`config.mk`:
```
export PLATFORM = ihp-sg13g2
export DESIGN_NAME = dlx_fetch_queue
export DESIGN_NICKNAME = d
export VERILOG_FILES = /design/src/rtl/dlx_fetch_queue_pkg.sv /design/src/rtl/dlx_sync_fifo.sv /design/src/rtl/dlx_fetch_queue.sv
export SDC_FILE = /design/constraint.sdc
export NUM_CORES = 1
export LEC_CHECK = 0
export ABC_AREA = 1
export BUFFER_PORTS_ARGS = -buffer_cell sg13g2_buf_2
export CAP_MARGIN = 25
export CORE_ASPECT_RATIO = 0.9
export CORE_MARGIN = 17
export CORE_UTILIZATION = 50
export CTS_BUF_LIST = sg13g2_buf_8
export DETAILED_ROUTE_END_ITERATION = 8
export GPL_TIMING_DRIVEN = 1
export PLACE_DENSITY = 0.72
export SKIP_LAST_GASP = 1
export SLEW_MARGIN = 5
export SYNTH_ARGS = -nofsm -noshare
export SYNTH_HDL_FRONTEND = slang
export SYNTH_SLANG_ARGS = --single-unit
```
`constraint.sdc`:
```
create_clock -name clk -period 3 [get_ports clk]
set_clock_uncertainty 0.15 [all_clocks]
set_input_delay 0.3 -clock clk [delete_from_list [all_inputs] [get_ports clk]]
set_output_delay 0.3 -clock clk [all_outputs]
set_load 0.05 [all_outputs]
```
`src/rtl/dlx_fetch_queue_pkg.sv`:
```
// Shared fetch/decode constants for the uDLX core: reset PC, PC step and
// instruction field widths, so fetch and decode agree on one definition.
package dlx_fetch_queue_pkg;

  localparam int unsigned DLX_INST_ADDR_WIDTH    = 20;
  localparam logic [19:0] DLX_PC_INITIAL_ADDRESS = 20'h40000;
  localparam int unsigned DLX_PC_STEP            = 4;
  localparam int unsigned DLX_OPCODE_WIDTH       = 6;
  localparam int unsigned DLX_FUNCTION_WIDTH     = 6;

  // Occupancy counter width: must hold 0..depth inclusive.
  function automatic int unsigned count_width(input int unsigned depth);
    return $clog2(depth) + 1;
  endfunction

endpackage

```
`src/rtl/dlx_sync_fifo.sv`:
```
// Single-clock FIFO with synchronous clear; the head word is exposed directly
// from storage and reads as zero while the FIFO is empty.
module dlx_sync_fifo
  import dlx_fetch_queue_pkg::*;
#(
  parameter int WIDTH = 52,
  parameter int DEPTH = 4
) (
  input  logic                        clk,
  input  logic                        rst_n,
  input  logic                        clear,
  input  logic                        push,
  input  logic                        pop,
  input  logic [WIDTH-1:0]            din,
  output logic [WIDTH-1:0]            dout,
  output logic [$clog2(DEPTH):0]      count
);

  localparam int PW = $clog2(DEPTH);
  localparam int CW = count_width(DEPTH);

  logic [WIDTH-1:0] mem [DEPTH];
  logic [PW-1:0]    wr_ptr;
  logic [PW-1:0]    rd_ptr;

  // NOTE: storage is deliberately not reset; the head is masked while empty,
  // so stale words are never visible and the array maps onto plain registers/RAM.
  always_ff @(posedge clk) begin
    if (push && !clear) mem[wr_ptr] <= din;
  end

  // NOTE: sequential state uses non-blocking assignments so every register
  // samples the pre-edge values of its neighbours.
  always_ff @(posedge clk or negedge rst_n) begin
    if (!rst_n) begin
      wr_ptr <= '0;
      rd_ptr <= '0;
      count  <= '0;
    end else if (clear) begin
      wr_ptr <= '0;
      rd_ptr <= '0;
      count  <= '0;
    end else begin
      if (push) wr_ptr <= wr_ptr + PW'(1);
      if (pop)  rd_ptr <= rd_ptr + PW'(1);
      count <= count + CW'(push) - CW'(pop);
    end
  end

  assign dout = (count != '0) ? mem[rd_ptr] : '0;

endmodule

```
`src/rtl/dlx_fetch_queue.sv`:
```
// Instruction fetch stage: issues sequential reads under a credit limit and
// buffers {instruction, pc + step} for decode behind a valid/ready handshake.
module dlx_fetch_queue
  import dlx_fetch_queue_pkg::*;
#(
  parameter int                   DATA_WIDTH         = 32,
  parameter int                   INST_ADDR_WIDTH    = DLX_INST_ADDR_WIDTH,
  parameter logic [INST_ADDR_WIDTH-1:0] PC_INITIAL_ADDRESS = DLX_PC_INITIAL_ADDRESS,
  parameter int                   PC_STEP            = DLX_PC_STEP,
  parameter int                   QUEUE_DEPTH        = 4
) (
  input  logic                            clk,
  input  logic                            rst_n,
  output logic                            instr_rd_en,
  output logic [INST_ADDR_WIDTH-1:0]      instr_addr,
  input  logic [DATA_WIDTH-1:0]           instruction,
  input  logic                            select_new_pc_in,
  input  logic [INST_ADDR_WIDTH-1:0]      new_pc_in,
  output logic                            out_valid,
  input  logic                            out_ready,
  output logic [DATA_WIDTH-1:0]           out_instruction,
  output logic [INST_ADDR_WIDTH-1:0]      out_new_pc,
  output logic [$clog2(QUEUE_DEPTH):0]    queue_count
);

  localparam int CW      = count_width(QUEUE_DEPTH);
  localparam int CREDIT_W = CW + 1;
  localparam int ENTRY_W = DATA_WIDTH + INST_ADDR_WIDTH;
  localparam logic [INST_ADDR_WIDTH-1:0] PC_INC = INST_ADDR_WIDTH'(PC_STEP);

  logic [INST_ADDR_WIDTH-1:0] fetch_pc;
  logic [INST_ADDR_WIDTH-1:0] issue_pc;
  logic                       running;
  logic                       inflight;
  logic                       resp_kill;
  logic                       issue;
  logic                       pop;
  logic                       push;
  logic [CREDIT_W-1:0]        credit_used;
  logic [ENTRY_W-1:0]         head_entry;

  // NOTE: every always_comb output gets a default first, so no path can
  // leave a signal unassigned and infer a latch.
  always_comb begin
    pop         = out_valid & out_ready;
    credit_used = {1'b0, queue_count} + CREDIT_W'(inflight) - CREDIT_W'(pop);
    issue       = 1'b0;
    if (running && !select_new_pc_in)
      issue = (credit_used < CREDIT_W'(QUEUE_DEPTH));
    // A response returning in a redirect cycle belongs to the old stream.
    resp_kill   = select_new_pc_in & inflight;
    push        = inflight & ~resp_kill;
  end

  always_ff @(posedge clk or negedge rst_n) begin
    if (!rst_n) begin
      fetch_pc <= PC_INITIAL_ADDRESS;
      issue_pc <= '0;
      running  <= 1'b0;
      inflight <= 1'b0;
    end else begin
      running  <= 1'b1;
      inflight <= issue;
      if (select_new_pc_in) begin
        fetch_pc <= new_pc_in;
      end else if (issue) begin
        fetch_pc <= fetch_pc + PC_INC;
        issue_pc <= fetch_pc;
      end
    end
  end

  dlx_sync_fifo #(
    .WIDTH (ENTRY_W),
    .DEPTH (QUEUE_DEPTH)
  ) u_queue (
    .clk   (clk),
    .rst_n (rst_n),
    .clear (select_new_pc_in),
    .push  (push),
    .pop   (pop),
    .din   ({instruction, issue_pc + PC_INC}),
    .dout  (head_entry),
    .count (queue_count)
  );

  assign instr_rd_en                   = issue;
  assign instr_addr                    = fetch_pc;
  assign out_valid                     = (queue_count != '0);
  assign {out_instruction, out_new_pc} = head_entry;

endmodule

```
Word-level counts from Yosys, hierarchy flattened. Memories as Yosys holds them, arrays and structs flattened. Index checks and enable logic that the tools add are counted.

Add/sub/neg operators: 8. Order comparisons: 1. Mux-type cells: 11. Bitwise gates (word level): 5. Reductions and logical operators: 8.

Operators by type and width (count): two-way mux 52 bit (1); adder 20 x 3 -> 20 bit (second input constant) (2); two-way mux 20 bit (2); two-way mux 2 bit (4); nonzero test 2 bit (3); adder 2 x 1 -> 2 bit (second input constant) (2); adder 3 x 1 -> 4 bit (1); < comparator 4 x 3 -> 1 bit (second input constant) (1); subtractor 4 x 1 -> 4 bit (1); adder 3 x 1 -> 3 bit (1); AND 1 bit (3); two-way mux 1 bit (3); two-way mux 3 bit (1); nonzero test 3 bit (1); subtractor 3 x 1 -> 3 bit (1); logical AND 1 bit (2); NOT 1 bit (2); AND reduction 2 bit (1); logical NOT 1 bit (1).

Flip-flop bits (word level): 49. RAM bits: 208. Input port bits: 56. Output and inout bits: 77. Logic and storage cells: 41. Memories kept: 1.

Memory list: u_queue.mem (depth 4, bits a word 52, read ports 1, clocked after memory_dff 0, write ports 1, RTL line dlx_sync_fifo.sv:22) `logic [WIDTH-1:0] mem [DEPTH];`.

Depth between registers and ports, before layout. Gate-level depths: netlist of the first run.

Depth after elaboration: 7. Mapped depth: 16. Gate-level depth less buffers: 15.

Modules after synthesis. A second synthesis of the first run with hierarchy kept.

Cells, all modules: 1420. Area, all modules: 22822.8 sq um.

By module, submodules not included: dlx_sync_fifo (instances 1, cells each 1174, area each 18878.8 sq um, seq. area each 10532.6 sq um); dlx_fetch_queue (instances 1, cells each 246, area each 3944.0 sq um, seq. area each 2057.5 sq um).

Worst setup path before layout of the first run. No wires, ideal clock.

Path kind: reg-to-reg. From: reg u_queue.count[1]. To: reg fetch_pc[8] (netlist: instr_addr[8]). Setup time: 0.124 ns. Arrival time: 1.725 ns. Required time: 2.726 ns. Path slack: 1.001 ns. Cell stages (with the launch flop): 15. Path buffers: 3. Period minus slack after synthesis: 1.999 ns. Cell sequence: dfrbpq_1 > nor3_1 > buf_2 > nor2_1 > inv_1 > nor2_1 > a21oi_1 > nor2_1 > nand2_1 > nand2_1 > buf_2 > inv_1 > buf_1 > a22oi_1 > o21ai_1.

Longest elaborated chain between the ends: 6. Elaborated cells between the ends (all ways): 7. Classes of those cells: 2 x add/sub; 1 x order compare; 1 x mux; 1 x bitwise; 2 x reduce/logical.

RTL lines: start: declaration (RTL line dlx_sync_fifo.sv:16) `output logic [$clog2(DEPTH):0] count`; start signal: assignment (RTL line dlx_sync_fifo.sv:46) `count <= count + CW'(push) - CW'(pop);`; branches (longest 2 deep; another with adder 3 x 1 -> 4 bit); subtractor 4 x 1 -> 4 bit (*) (RTL line dlx_fetch_queue.sv:46) `credit_used = {1'b0, queue_count} + CREDIT_W'(inflight) - CREDIT_W'(pop);`; < comparator 4 x 3 -> 1 bit (*) (RTL line dlx_fetch_queue.sv:49) `issue = (credit_used < CREDIT_W'(QUEUE_DEPTH));`; two-way mux 1 bit (*) (RTL line dlx_fetch_queue.sv:48) `if (running && !select_new_pc_in)`; named net instr_rd_en (RTL line dlx_fetch_queue.sv:14) `output logic instr_rd_en,`; nonzero test 2 bit (no source line) (*); end signal: assignment (RTL line dlx_fetch_queue.sv:65) `fetch_pc <= new_pc_in;`; end signal: assignment (RTL line dlx_fetch_queue.sv:67) `fetch_pc <= fetch_pc + PC_INC;`; end: declaration (RTL line dlx_fetch_queue.sv:31) `logic [INST_ADDR_WIDTH-1:0] fetch_pc;`.

Mark *: on every way through the listed nets, which the timed path passes. A chain may end at the register's enable or synchronous reset.

Worst setup path in the final report of the first run.
From: reg u_queue.count[1]. To: out instr_rd_en.

Longest elaborated chain between the ends: 5. Elaborated cells between the ends (all ways): 6. Classes of those cells: 2 x add/sub; 1 x order compare; 1 x mux; 1 x bitwise; 1 x reduce/logical.

RTL lines (RTL line): branches (longest 2 deep; another with adder 3 x 1 -> 4 bit); subtractor 4 x 1 -> 4 bit (*) (dlx_fetch_queue.sv:46); < comparator 4 x 3 -> 1 bit (*) (dlx_fetch_queue.sv:49); two-way mux 1 bit (*) (dlx_fetch_queue.sv:48); end: declaration (dlx_fetch_queue.sv:14).

Every way passes the cells marked *.

==> summary.md, run 1 <==
| Metric | Value |
|---|---|
| Cell mode on critical path | nor2_1 |
| Area share of the largest cell type after synthesis | 56.7% |
| Worst setup SP type | register |
| Via count | 9,896 |
| Sequential area share after synthesis | a little under three fifths |
| Achievable Freq | approximately 400 MHz |
| Worst-Margin Slew | 0.465 ns |
| Slew HR | 81.4% |
| Synth area leaders | dfrbpq_1 (57%), a21oi_1 (8.6%), o21ai_1 (7.8%) |
| Setup TNS | 0 ns |
| Share of layout cells above drive strength 1 | about a tenth |
| Area of the multi-input gates | 8150 um2 |
| Core area | roughly 44,000 um2 |
| CP Max Fanout | 8 |
| Vias in the first global route | 10,421 |
| Gr ovfl total | 0 |
| Worst R2R Path Depth | 13 |
| Flops & latches, synth | about 260 |
| Initial antenna violation count | 0 |
| Initial DRC count | 420 |
| Largest area contributor in the netlist | dfrbpq_1 |
| DR top layer | Metal4 |
| WL Metal2 | 20,900 um |
| Final hold slack | slightly below 0.04 ns |
| Nets@finish | around 1,900 |
| Max-fanout violation count | 0 |
| Commonest non-fill, non-tap cell in the layout | dfrbpq_1 |
| Yosys cell types | 28 |
| Leakage power | roughly 1200 nW |
| RD Place Congestion | between 0.5 and 0.6 |
| Complex-gate fraction of the synthesized area | approximately 17% |
| Routed wl Metal4 | a little over 500 um |
| RR Startpoint | u_queue.count[1]$_DFF_PN0_ |
| Num rows | 52 |
| Slew Limit Fails | 0 |
| # IOs | between 100 and 150 |
| Kind of cell adding the most delay to the critical path | simple AND/OR/NAND/NOR gates |
| Die H | roughly 230 um |
| Most frequent cells in the layout | dfrbpq_1 (257), a21oi_1 (210), tiehi (209), o21ai_1 (191), nand2_1 (170) |
| CTS tree | built |
| Sink Count | around 260 |
| Layout area overhead | 19.0% |
| Initial Utilization | 50.9% |
| Wirelength per Cell | between 20 and 25 um |
| Sequence of cells on the critical path | nor3_1 > nor2_1 > inv_1 > nor2_1 > a21oi_1 > nor2_1 > nand2_1 > nand2_1 > inv_1 > buf_1 > buf_2 |
| Worst setup EP type | output pin |
| Global-route wire length before repair | 63,700 um |
| Setup slack, reg-to-reg | 0.68 ns |
| Worst IR drop on VDD | ~0.0079 V |
| Crit-path max cell delay | just over 0.4 ns |
| Final Hold Viols | 0 |
| Critical R2R Capture | instr_addr[13]$_DFFE_PN0P_ |
| Kind of critical path | reg -> out |
| Crit path max-delay cell type | nor3_1 |
| CTS buffer count | 42 |
| Final ANT Viol Nets | 0 |
| Drt first pass iters | 4 |
| Metal3 routed WL | around 18,000 um |
| Wirelength, routed | about 40,000 um |
| Mux cell area share after synthesis | 0.654% |
| Critical path arrival | a little over 2 ns |
| RSZ-0062 raised after global routing | false |
| Status | complete, no violations |
| Die area | between 50,000 and 60,000 um2 |
| DRC viols | 0 |
| Clock Path Buffers | 3 |
| Ant diodes | 0 |
| FF+latch area | about 13,000 um2 |
| Fin crit share | 83.3% |
| Power density cells | roughly 450 nW/um2 |
| Worst EP required | roughly 2.6 ns |
| Count of input and output buffers | 132 |
| CP bufs+invs | 4 |
| Yosys Warn Count | 1 |
| Syn Inst Count | 1,411 |
| End of the critical path | instr_rd_en |
| Dpl hpwl | 30,900 um |
| Critical Path Stages | 11 |
| Die W | 256 um |
| Post-cts sizing count | 0 |
| Final min period | around 2.5 ns |
| Pin count of the biggest net entering global routing | 9 |
| Crit. Startpoint | u_queue.count[1]$_DFF_PN0_ |
| Worst hold path class | in -> reg |
| Mapped Area | 22,200 um2 |
| Tot GR Track Use | 8.71% |
| H-Tree Depth | 3 |
| Pwr Total | between 10 and 15 mW |
| Largest family of logic cells by synthesized area | simple AND/OR/NAND/NOR gates |
| Clock transition at path regs | 0.03 ns |
| Fillers | approximately 2,300 |
| Max-cap check violation count | 0 |
| Number of well taps | 0 |
| Mean post-synth cell area | approximately 16 um2 |
| Final setup viols | 0 |
| Clock root cell | buf_8 |
| Worst-skew pair later-pin latency | between 0.2 and 0.3 ns |
| Simple logic cell fraction of the synthesized area | 17.9% |
| Xor and xnor fraction of the mapped netlist area | 1.24% |
| Vias per cell | ~5.3 |
[repair_timing]
action	CTS	global route
setup endpoints to repair	0	0
setup buffers	0	0
hold endpoints to repair	0	2
hold buffers	0	2
[through the flow]
stage | utilization (%) | cell area, um2 | instances | setup slack [ns]
finish | 60.6 | 26400 | 1850 | 0.501
global route | 60.6 | 26400 | 1850 | 0.206
floorplan | - | 23700 | 1619 | 1.00
global placement | 57.8 | 25200 | 1797 | 0.857
detailed placement | 57.8 | 25200 | 1797 | 0.684
CTS | 60.5 | 26400 | 1848 | 0.459
[per-layer routing]
metal / track usage (%) / vias up
Metal1: - / 5495
Metal4: 0 / 0
Metal5: 0 / -
Metal2: 20.4 / 4308
Metal3: 14.9 / 93
[cell type report]
type	instances	area share [%]
Timing Repair Buffer	279	8.66
Sequential cell	257	47.7
Clock inverter	2	0.0893
Tie cell	209	5.74
Clock buffer	49	4.38
Inverter	126	2.60
Multi-Input combinational cell	928	30.9
[state kept, by name, indices dropped and copies added (netlist names)]
register        count
inflight            1
instr_addr         20
issue_pc           20
running             1
u_queue.count       3
u_queue.mem       208
u_queue.rd_ptr      2
u_queue.wr_ptr      2
[worst min-delay path: stages]
cell,delay [ns]
buf_2,0.06
nand2_1,0.04
o21ai_1,0.04
[kinds of logic after synthesis]
logic type / count (synthesis)
buffers and inverters: 225
muxes: 8
and+or+nand+nor: 490
xor gates and xnor gates: 19
AOI/OAI and AO/OA: 411
DFF: 257
other: 1
[synth_stat cells]
cell type,n
nand4_1,4
mux2_1,8
inv_1,125
or2_1,2
and2_1,1
nand3b_1,1
nor2_1,114
nand2b_1,105
nor3_2,4
xnor2_1,11
xor2_1,8
nor3_1,5
a21o_1,2
dfrbpq_1,257
tiehi,1
buf_2,8
buf_4,1
nand3_1,74
buf_8,1
nand2_1,170
a21oi_1,210
nand2_2,4
a22oi_1,8
nor2b_1,3
buf_1,89
inv_2,1
nor2_2,3
o21ai_1,191
[worst min path at each step]
stage	start	end	slack (ns)	cells after the start
detailed placement	u_queue.mem[1][40]$_DFFE_PP_	u_queue.mem[1][40]$_DFFE_PP_	0.13	2
global placement	u_queue.mem[1][37]$_DFFE_PP_	u_queue.mem[1][37]$_DFFE_PP_	0.13	2
finish	instruction[17]	u_queue.mem[2][37]$_DFFE_PP_	0.04	3
floorplan	u_queue.mem[1][0]$_DFFE_PP_	u_queue.mem[1][0]$_DFFE_PP_	0.12	2
global route	instruction[9]	u_queue.mem[2][29]$_DFFE_PP_	0.003	3
CTS	new_pc_in[1]	instr_addr[1]$_DFFE_PN0P_	0.006	3
[report_power, final]
| part | internal [mW] | switching [mW] |
|---|---|---|
| clock | 1.21 | 0.872 |
| sequential | 6.00 | 0.362 |
| combinational | 1.16 | 2.36 |
(Power assumes the default switching activity.)
==> run 2: changes to the inputs <==
Settings changed: PLACE_DENSITY 0.72 to 0.74.
Clock period 3 ns to 2.2 ns, I/O delays scaled along.
==> summary.md, run 2 (synthesis results as in run 1) <==
| Metric | Value |
|---|---|
| Nets@finish | 1,963 (+3.4%) |
| Initial DRC count | 564 (+34%) |
| CP Max Fanout | 8 (unchanged) |
| DRC viols | 0 (unchanged) |
| Critical R2R Capture | instr_addr[19]$_DFFE_PN0P_ |
| CTS tree | built |
| Final setup viols | 0 (unchanged) |
| Die H | 234 um (unchanged) |
| Count of input and output buffers | 132 (unchanged) |
| Comb power frac | 30.0% (+0.6 points) |
| Biggest register | u_queue.mem |
| RD Place Congestion | 0.530 (+1.4%) |
| Seq pwr share | 52.6% (-0.6 points) |
| Number of well taps | 0 (unchanged) |
| Fin area | 27,400 um2 (+3.8%) |
| Final ANT Viol Nets | 0 (unchanged) |
| Vias in the first global route | 10,688 (+2.6%) |
| Layout area overhead | 23.5% |
| Gr ovfl total | 0 (unchanged) |
| Drt first pass iters | 4 (unchanged) |
| Most frequent cells in the layout | dfrbpq_1 (257), a21oi_1 (210), tiehi (209), o21ai_1 (191), nand2_1 (170) |
| Dpl hpwl | 31,400 um (+1.6%) |
| Sink Count | 257 (unchanged) |
| Worst-skew pair later-pin latency | 0.28 ns (about the same) |
| Worst R2R Path Depth | 14 (+1) |
| Number of flip-flops in the largest register | 208 (unchanged) |
| CTS buffer count | 42 (unchanged) |
| Critical path arrival | 1.67 ns (-0.38 ns) |
| Switching part of the total power | 30.3% (+0.26 points) |
| Worst IR drop on VDD | 0.0195 V (+150%) |
| Initial antenna violation count | 0 (unchanged) |
| Pint | 11.5 mW (+37%) |
| Die area | 59,900 um2 (unchanged) |
| H-Tree Depth | 3 (unchanged) |
| Num rows | 52 (unchanged) |
| Max-cap check violation count | 0 (unchanged) |
| Clock power frac | 17.4% (about the same) |
| Status | complete, no violations |
| Pin count of the biggest net entering global routing | 9 (unchanged) |
| RR Startpoint | instr_addr[3]$_DFFE_PN0P_ |
| RSZ-0062 raised after global routing | true |
| Final min period | about 2.0 ns |
| Vias per cell | 5.41 (+1.1%) |
| Clock Path Buffers | 3 (unchanged) |
| Share of layout cells above drive strength 1 | 11.5% (+0.90 points) |
| Fin crit share | between 90 and 100% |
| Initial Utilization | 50.9% (unchanged) |
| Area of placed instances | 25,300 um2 (+0.34%) |
| Kind of critical path | reg -> out |
| Via count | 10,354 (+4.6%) |
| Worst setup SP type | register |
| Worst-Margin Slew | 0.288 ns (-0.178 ns) |
| Power density cells | 602 nW/um2 (+33%) |
| Global-route wire length before repair | 66,800 um (+4.9%) |
| Ant diodes | 0 (unchanged) |
| Leakage power | 1170 nW (-2.9%) |
| Clock root cell | buf_8 |
| Final hold slack | 0.0369 ns (-0.00256 ns) |
| Slew Limit Fails | 0 (unchanged) |
| Tot GR Track Use | 9.10% (+0.39 points) |
| Final Hold Viols | 0 (unchanged) |
| Clock transition at path regs | 0.03 ns (about the same) |
| Setup slack, reg-to-reg | 0.17 ns (-0.51 ns) |
| Worst setup EP type | output pin |
| Wirelength per Cell | 21.7 um (+0.70%) |
| Commonest non-fill, non-tap cell in the layout | dfrbpq_1 |
| Worst EP required | 1.83 ns (-0.72 ns) |
| Wirelength, routed | 41,600 um (+4.2%) |
| Worst hold path class | in -> async |
| Die W | 256 um (unchanged) |
| Slew HR | 88.5% (+7.1 points) |
| # IOs | 133 (unchanged) |
| Max-fanout violation count | 0 (unchanged) |
| Achievable Freq | about 490 MHz |
| Switch Pwr | 5.00 mW (+39%) |
| Core area | 43,600 um2 (unchanged) |
-- run 2: what timing repair did --
| item | CTS | global route |
|---|---|---|
| resized for setup | 2 | 9 |
| endpoints found under the setup margin | 13 | 38 |
| endpoints found under the hold margin | 87 | 0 |
| hold buffers | 53 | 0 |
| pin swaps | 0 | 1 |
| setup buffers | 0 | 5 |
-- run 2: power groups by stage --
stage | clock [mW] | sequential (mW) | combinational (mW)
2_1_floorplan | 0 | 8.70 | 3.38
3_3_place_gp | 0 | 8.70 | 4.79
3_5_place_dp | 0 | 8.74 | 4.87
4_1_cts | 2.90 | 8.68 | 4.97
5_1_grt | 3.07 | 8.79 | 5.43
6_report | 2.87 | 8.68 | 4.95
-- run 2: routing by layer --
metal | part of all wire, % | track usage, % | up-vias | wire, um
Metal5 | 0 | 0 | - | 0
Metal4 | 1.7 | 0 | 0 | 727
Metal3 | 46 | 15.3 | 138 | 18900
Metal2 | 53 | 21.7 | 4603 | 22000
Metal1 | - | - | 5613 | -
-- run 2: how the worst max path moves through the flow --
stage,start,end,slack [ns],cells after the start
after global placement,issue_pc[2]$_DFFE_PN0P_,u_queue.mem[2][18]$_DFFE_PP_,0.20,9
after detailed placement,issue_pc[2]$_DFFE_PN0P_,u_queue.mem[3][18]$_DFFE_PP_,0.11,9
final,u_queue.count[1]$_DFF_PN0_,instr_rd_en,0.16,11
after floorplan,u_queue.count[1]$_DFF_PN0_,instr_addr[8]$_DFFE_PN0P_,0.20,14
after CTS,u_queue.count[1]$_DFF_PN0_,instr_rd_en,0.02,11
after global routing,u_queue.count[1]$_DFF_PN0_,instr_rd_en,-0.04,11
-- run 2: final cells by class --
class / instances / area (um2)
tie: 209 / 1520
sequential: 257 / 12600
timing repair buffer: 343 / 3260
clock buffer: 49 / 1160
multi-input combinational: 928 / 8170
fill: 2219 / 16200
clock inverter: 2 / 23.6
inverter: 126 / 688
-- run 2: worst max-delay path: stages (launching register included) --
cell and delay (ns):
dfrbpq_1 0.23, nor3_2 0.13, nor2_1 0.06, inv_1 0.08
nor2_2 0.07, a21oi_1 0.13, nor2_2 0.08, nand2_1 0.07
nand2_1 0.11, inv_1 0.10, buf_2 0.15, buf_4 0.15
-- run 2: per-stage QoR --
stage | std cells | worst slack, ns | utilization (%) | setup TNS (ns) | total power, mW
3_3_place_gp | 1805 | 0.196 | 58.0 | 0 | 13.5
5_1_grt | 1914 | -0.0437 | 62.9 | -0.0437 | 17.3
6_report | 1914 | 0.161 | 62.9 | 0 | 16.5
3_5_place_dp | 1805 | 0.108 | 58.0 | 0 | 13.6
2_1_floorplan | 1619 | 0.201 | - | 0 | 12.1
4_1_cts | 1909 | 0.0227 | 62.7 | 0 | 16.5
==> run 3: changes to the inputs <==
Settings changed: ABC_AREA 1 to unset, PLACE_DENSITY 0.74 to 0.75.
==> summary.md, run 3 <==
| Metric | Value |
|---|---|
| Clock root cell | buf_8 |
| Share of layout cells above drive strength 1 | 14.4% (+2.9 points) |
| Hold-critical path depth | 2 |
| RSZ-0062 raised after global routing | false |
| H-Tree Depth | 3 (unchanged) |
| Clock Path Buffers | 3 (unchanged) |
| Max-cap check violation count | 0 (unchanged) |
| Nets@finish | 1,431 (-27%) |
| Worst EP required | 1.83 ns (about the same) |
| Final core occ | 62.6% (-0.24 points) |
| Number of flip-flops in the largest register | 208 (unchanged) |
| Yosys Warn Count | 1 (unchanged) |
| Switching part of the total power | 19.0% (-11 points) |
| Switch Pwr | 2.33 mW (-53%) |
| Status | complete, no violations |
| Pint | 9.92 mW (-14%) |
| Global-route wire length before repair | 58,800 um (-12%) |
| Synth Flop Type | dfrbpq_1 |
| Critical path arrival | 1.56 ns (-0.11 ns) |
| Final setup viols | 0 (unchanged) |
| Most frequent cells in the layout | dfrbpq_1 (257), tiehi (209), mux2_1 (160), buf_2 (144), buf_1 (88) |
| Worst IR drop on VDD | 0.0107 V (-45%) |
| Initial DRC count | 295 (-48%) |
| Area share of the largest cell type after synthesis | 58.2% (+1.5 points) |
| Seq pwr share | 63.3% (+11 points) |
| Worst R2R Path Depth | 5 (-9) |
| Flops & latches, synth | 257 (unchanged) |
| Fin crit share | 87.6% (-5.1 points) |
| Clock power frac | 23.3% (+5.9 points) |
| CTS tree | built |
| Worst-skew pair later-pin latency | 0.28 ns (about the same) |
| Die area | 58,500 um2 (-2.2%) |
| Count of input and output buffers | 132 (unchanged) |
| Mapped Area | 21,600 um2 (-2.6%) |
| Tot GR Track Use | 8.35% (-0.75 points) |
| Top-count cell post-synth | dfrbpq_1 |
| Post-cts sizing count | 0 (-2) |
| Slew Limit Fails | 0 (unchanged) |
| Setup bufs post-CTS | 0 (unchanged) |
| Crit path max-delay cell type | dfrbpq_1 |
| Hold_sp | instruction[21] |
| Initial antenna violation count | 0 (unchanged) |
| Gr ovfl total | 0 (unchanged) |
| Leakage power | 1170 nW (about the same) |
| Layout area overhead | 22.3% |
| Achievable Freq | 519 MHz (+5.8%) |
| Max-fanout violation count | 0 (unchanged) |
| Largest area contributor in the netlist | dfrbpq_1 |
| Clock transition at path regs | 0.03 ns (about the same) |
| Syn Inst Count | 911 (-35%) |
| Setup ws final | 0.273 ns (+0.112 ns) |
| Pre-CTS setup slack | 0.452 ns (+0.344 ns) |
| Setup slack, reg-to-reg | 0.46 ns (+0.29 ns) |
| Sequence of cells on the critical path | buf_1 > buf_2 > mux4_1 > and2_1 > buf_2 |
| Sequential area share after synthesis | 58.2% (+1.5 points) |
| Wirelength per Cell | 27.0 um (+24%) |
| Mean post-synth cell area | 23.7 um2 (+51%) |
| Worst hold path class | in -> reg |
| Hold Path Sink | u_queue.mem[2][41]$_DFFE_PP_ |
| DRC viols | 0 (unchanged) |
| Final ANT Viol Nets | 0 (unchanged) |
| Via count | 7,812 (-25%) |
| Final Hold Viols | 0 (unchanged) |
| # IOs | 133 (unchanged) |
| Vias in the first global route | 8,717 (-18%) |
| Worst-Margin Slew | 0.380 ns (+0.0920 ns) |
| Sink Count | 257 (unchanged) |
| Comb power frac | 13.3% (-17 points) |
| RD Place Congestion | 0.548 (+3.5%) |
| Ant diodes | 0 (unchanged) |
| Final min period | 1.93 ns (-0.112 ns) |
| Number of well taps | 0 (unchanged) |
| Drt first pass iters | 5 (+1) |
| Commonest cells post-synth | dfrbpq_1 (257), mux2_1 (160), nand2_1 (65) |
| Critical R2R Capture | u_queue.mem[2][18]$_DFFE_PP_ |
| Wirelength, routed | 37,300 um (-10%) |
| CP Max Fanout | 8 (unchanged) |
| Biggest register | u_queue.mem |
| Cell mode on critical path | buf_2 |
| Kind of critical path | reg -> out |
| Worst setup EP type | output pin |
| Die W | 253 um (-1.1%) |
| Dpl hpwl | 27,800 um (-12%) |
| Commonest non-fill, non-tap cell in the layout | dfrbpq_1 |
| Initial Utilization | 51.2% (+0.31 points) |
| Power density cells | 464 nW/um2 (-23%) |
| Num rows | 51 (-1.9%) |
| Crit-path max cell delay | 0.33 ns (+0.10 ns) |
| Vias per cell | 5.65 (+4.5%) |
| CTS buffer count | 42 (unchanged) |
| Core area | 42,200 um2 (-3.2%) |
| Synth area leaders | dfrbpq_1 (58%), mux2_1 (13%), mux4_1 (9.2%) |
| Setup TNS | 0 ns (unchanged) |
| Final hold slack | 0.0283 ns (-0.00861 ns) |
| Worst setup SP type | register |
| Die H | 231 um (-1.1%) |
| RR Startpoint | issue_pc[2]$_DFFE_PN0P_ |
| Yosys cell types | 35 (+25%) |
| Pin count of the biggest net entering global routing | 9 (unchanged) |
| Slew HR | 84.8% (-3.7 points) |
==> run 3: changes by cell type in the layout (fill, tap and decap cells not counted), sizes merged, moves of 63 or more <==
| cell | previous run | this run |
|---|---|---|
| o21ai | 191 | 53 |
| nand2 | 174 | 65 |
| nor2 | 117 | 46 |
| a21oi | 210 | 37 |
| mux2 | 8 | 161 |
| nand2b | 105 | 2 |
| inv | 128 | 9 |
| nand3 | 74 | 11 |
==> run 3: worst max-delay path, delay by kind of cell, from the launching register on <==
kind          cells  cell delay, ns
flops             1            0.33
buf+inv           3            0.56
mux               1            0.28
simple gates      1            0.10
==> run 3: cell type report <==
| class | instances | area, um2 |
|---|---|---|
| tie | 209 | 1520 |
| sequential | 257 | 12600 |
| inverter | 7 | 38.1 |
| clock buffer | 49 | 1160 |
| timing repair buffer | 285 | 2820 |
| multi-input combinational | 573 | 8290 |
| clock inverter | 2 | 23.6 |
| fill | 1957 | 15800 |
==> run 3: kinds of logic (layout without fill, tap and decap cells) <==
group                  Yosys count  in the layout  synth area share (%)
flip-flops                     257            257                  58.2
multiplexers                   213            213                  22.7
AND/OR/NAND/NOR                230            230                  9.23
AO/OA/AOI/OAI                   94             94                  4.01
other                            1            209                0.0336
buffers and inverters           80            343                  3.37
XOR/XNOR                        36             36                  2.42
==> run 3: worst max path at each step <==
stage / from / to / slack, ns
detailed placement: issue_pc[2]$_DFFE_PN0P_ / u_queue.mem[2][18]$_DFFE_PP_ / 0.45
floorplan: u_queue.count[2]$_DFF_PN0_ / out_instruction[22] / 0.56
CTS: u_queue.rd_ptr[0]$_DFFE_PN0P_ / out_instruction[24] / 0.24
finish: u_queue.rd_ptr[0]$_DFFE_PN0P_ / out_new_pc[7] / 0.27
global placement: out_ready / issue_pc[14]$_DFFE_PN0P_ / 0.50
global route: u_queue.count[1]$_DFF_PN0_ / out_new_pc[1] / 0.16
==> run 3: through the flow <==
step | cell area [um2] | cells | power [mW]
finish | 26400 | 1382 | 12.3
global route | 26400 | 1382 | 12.7
CTS | 26400 | 1381 | 12.3
detailed placement | 24400 | 1280 | 9.40
global placement | 24400 | 1280 | 9.35
floorplan | 23100 | 1119 | 8.92
==> run 3: layer usage <==
layer / global-route usage [%] / up-vias / wire [um]
Metal4: 0 / 7 / 329
Metal2: 20.0 / 3540 / 19700
Metal5: 0 / - / 35
Metal1: - / 4207 / -
Metal3: 14.0 / 58 / 17200
==> run 3: repair_timing <==
action	in CTS	in global routing
hold endpoints to repair	134	2
setup endpoints to repair	0	0
hold buffers	50	1
==> run 3: power by group through the flow <==
stage | sequential [mW] | clock, mW | combinational (mW)
3_3_place_gp | 7.80 | 0 | 1.54
5_1_grt | 7.82 | 3.06 | 1.78
4_1_cts | 7.76 | 2.88 | 1.64
3_5_place_dp | 7.82 | 0 | 1.57
2_1_floorplan | 7.75 | 0 | 1.17
6_report | 7.76 | 2.86 | 1.63
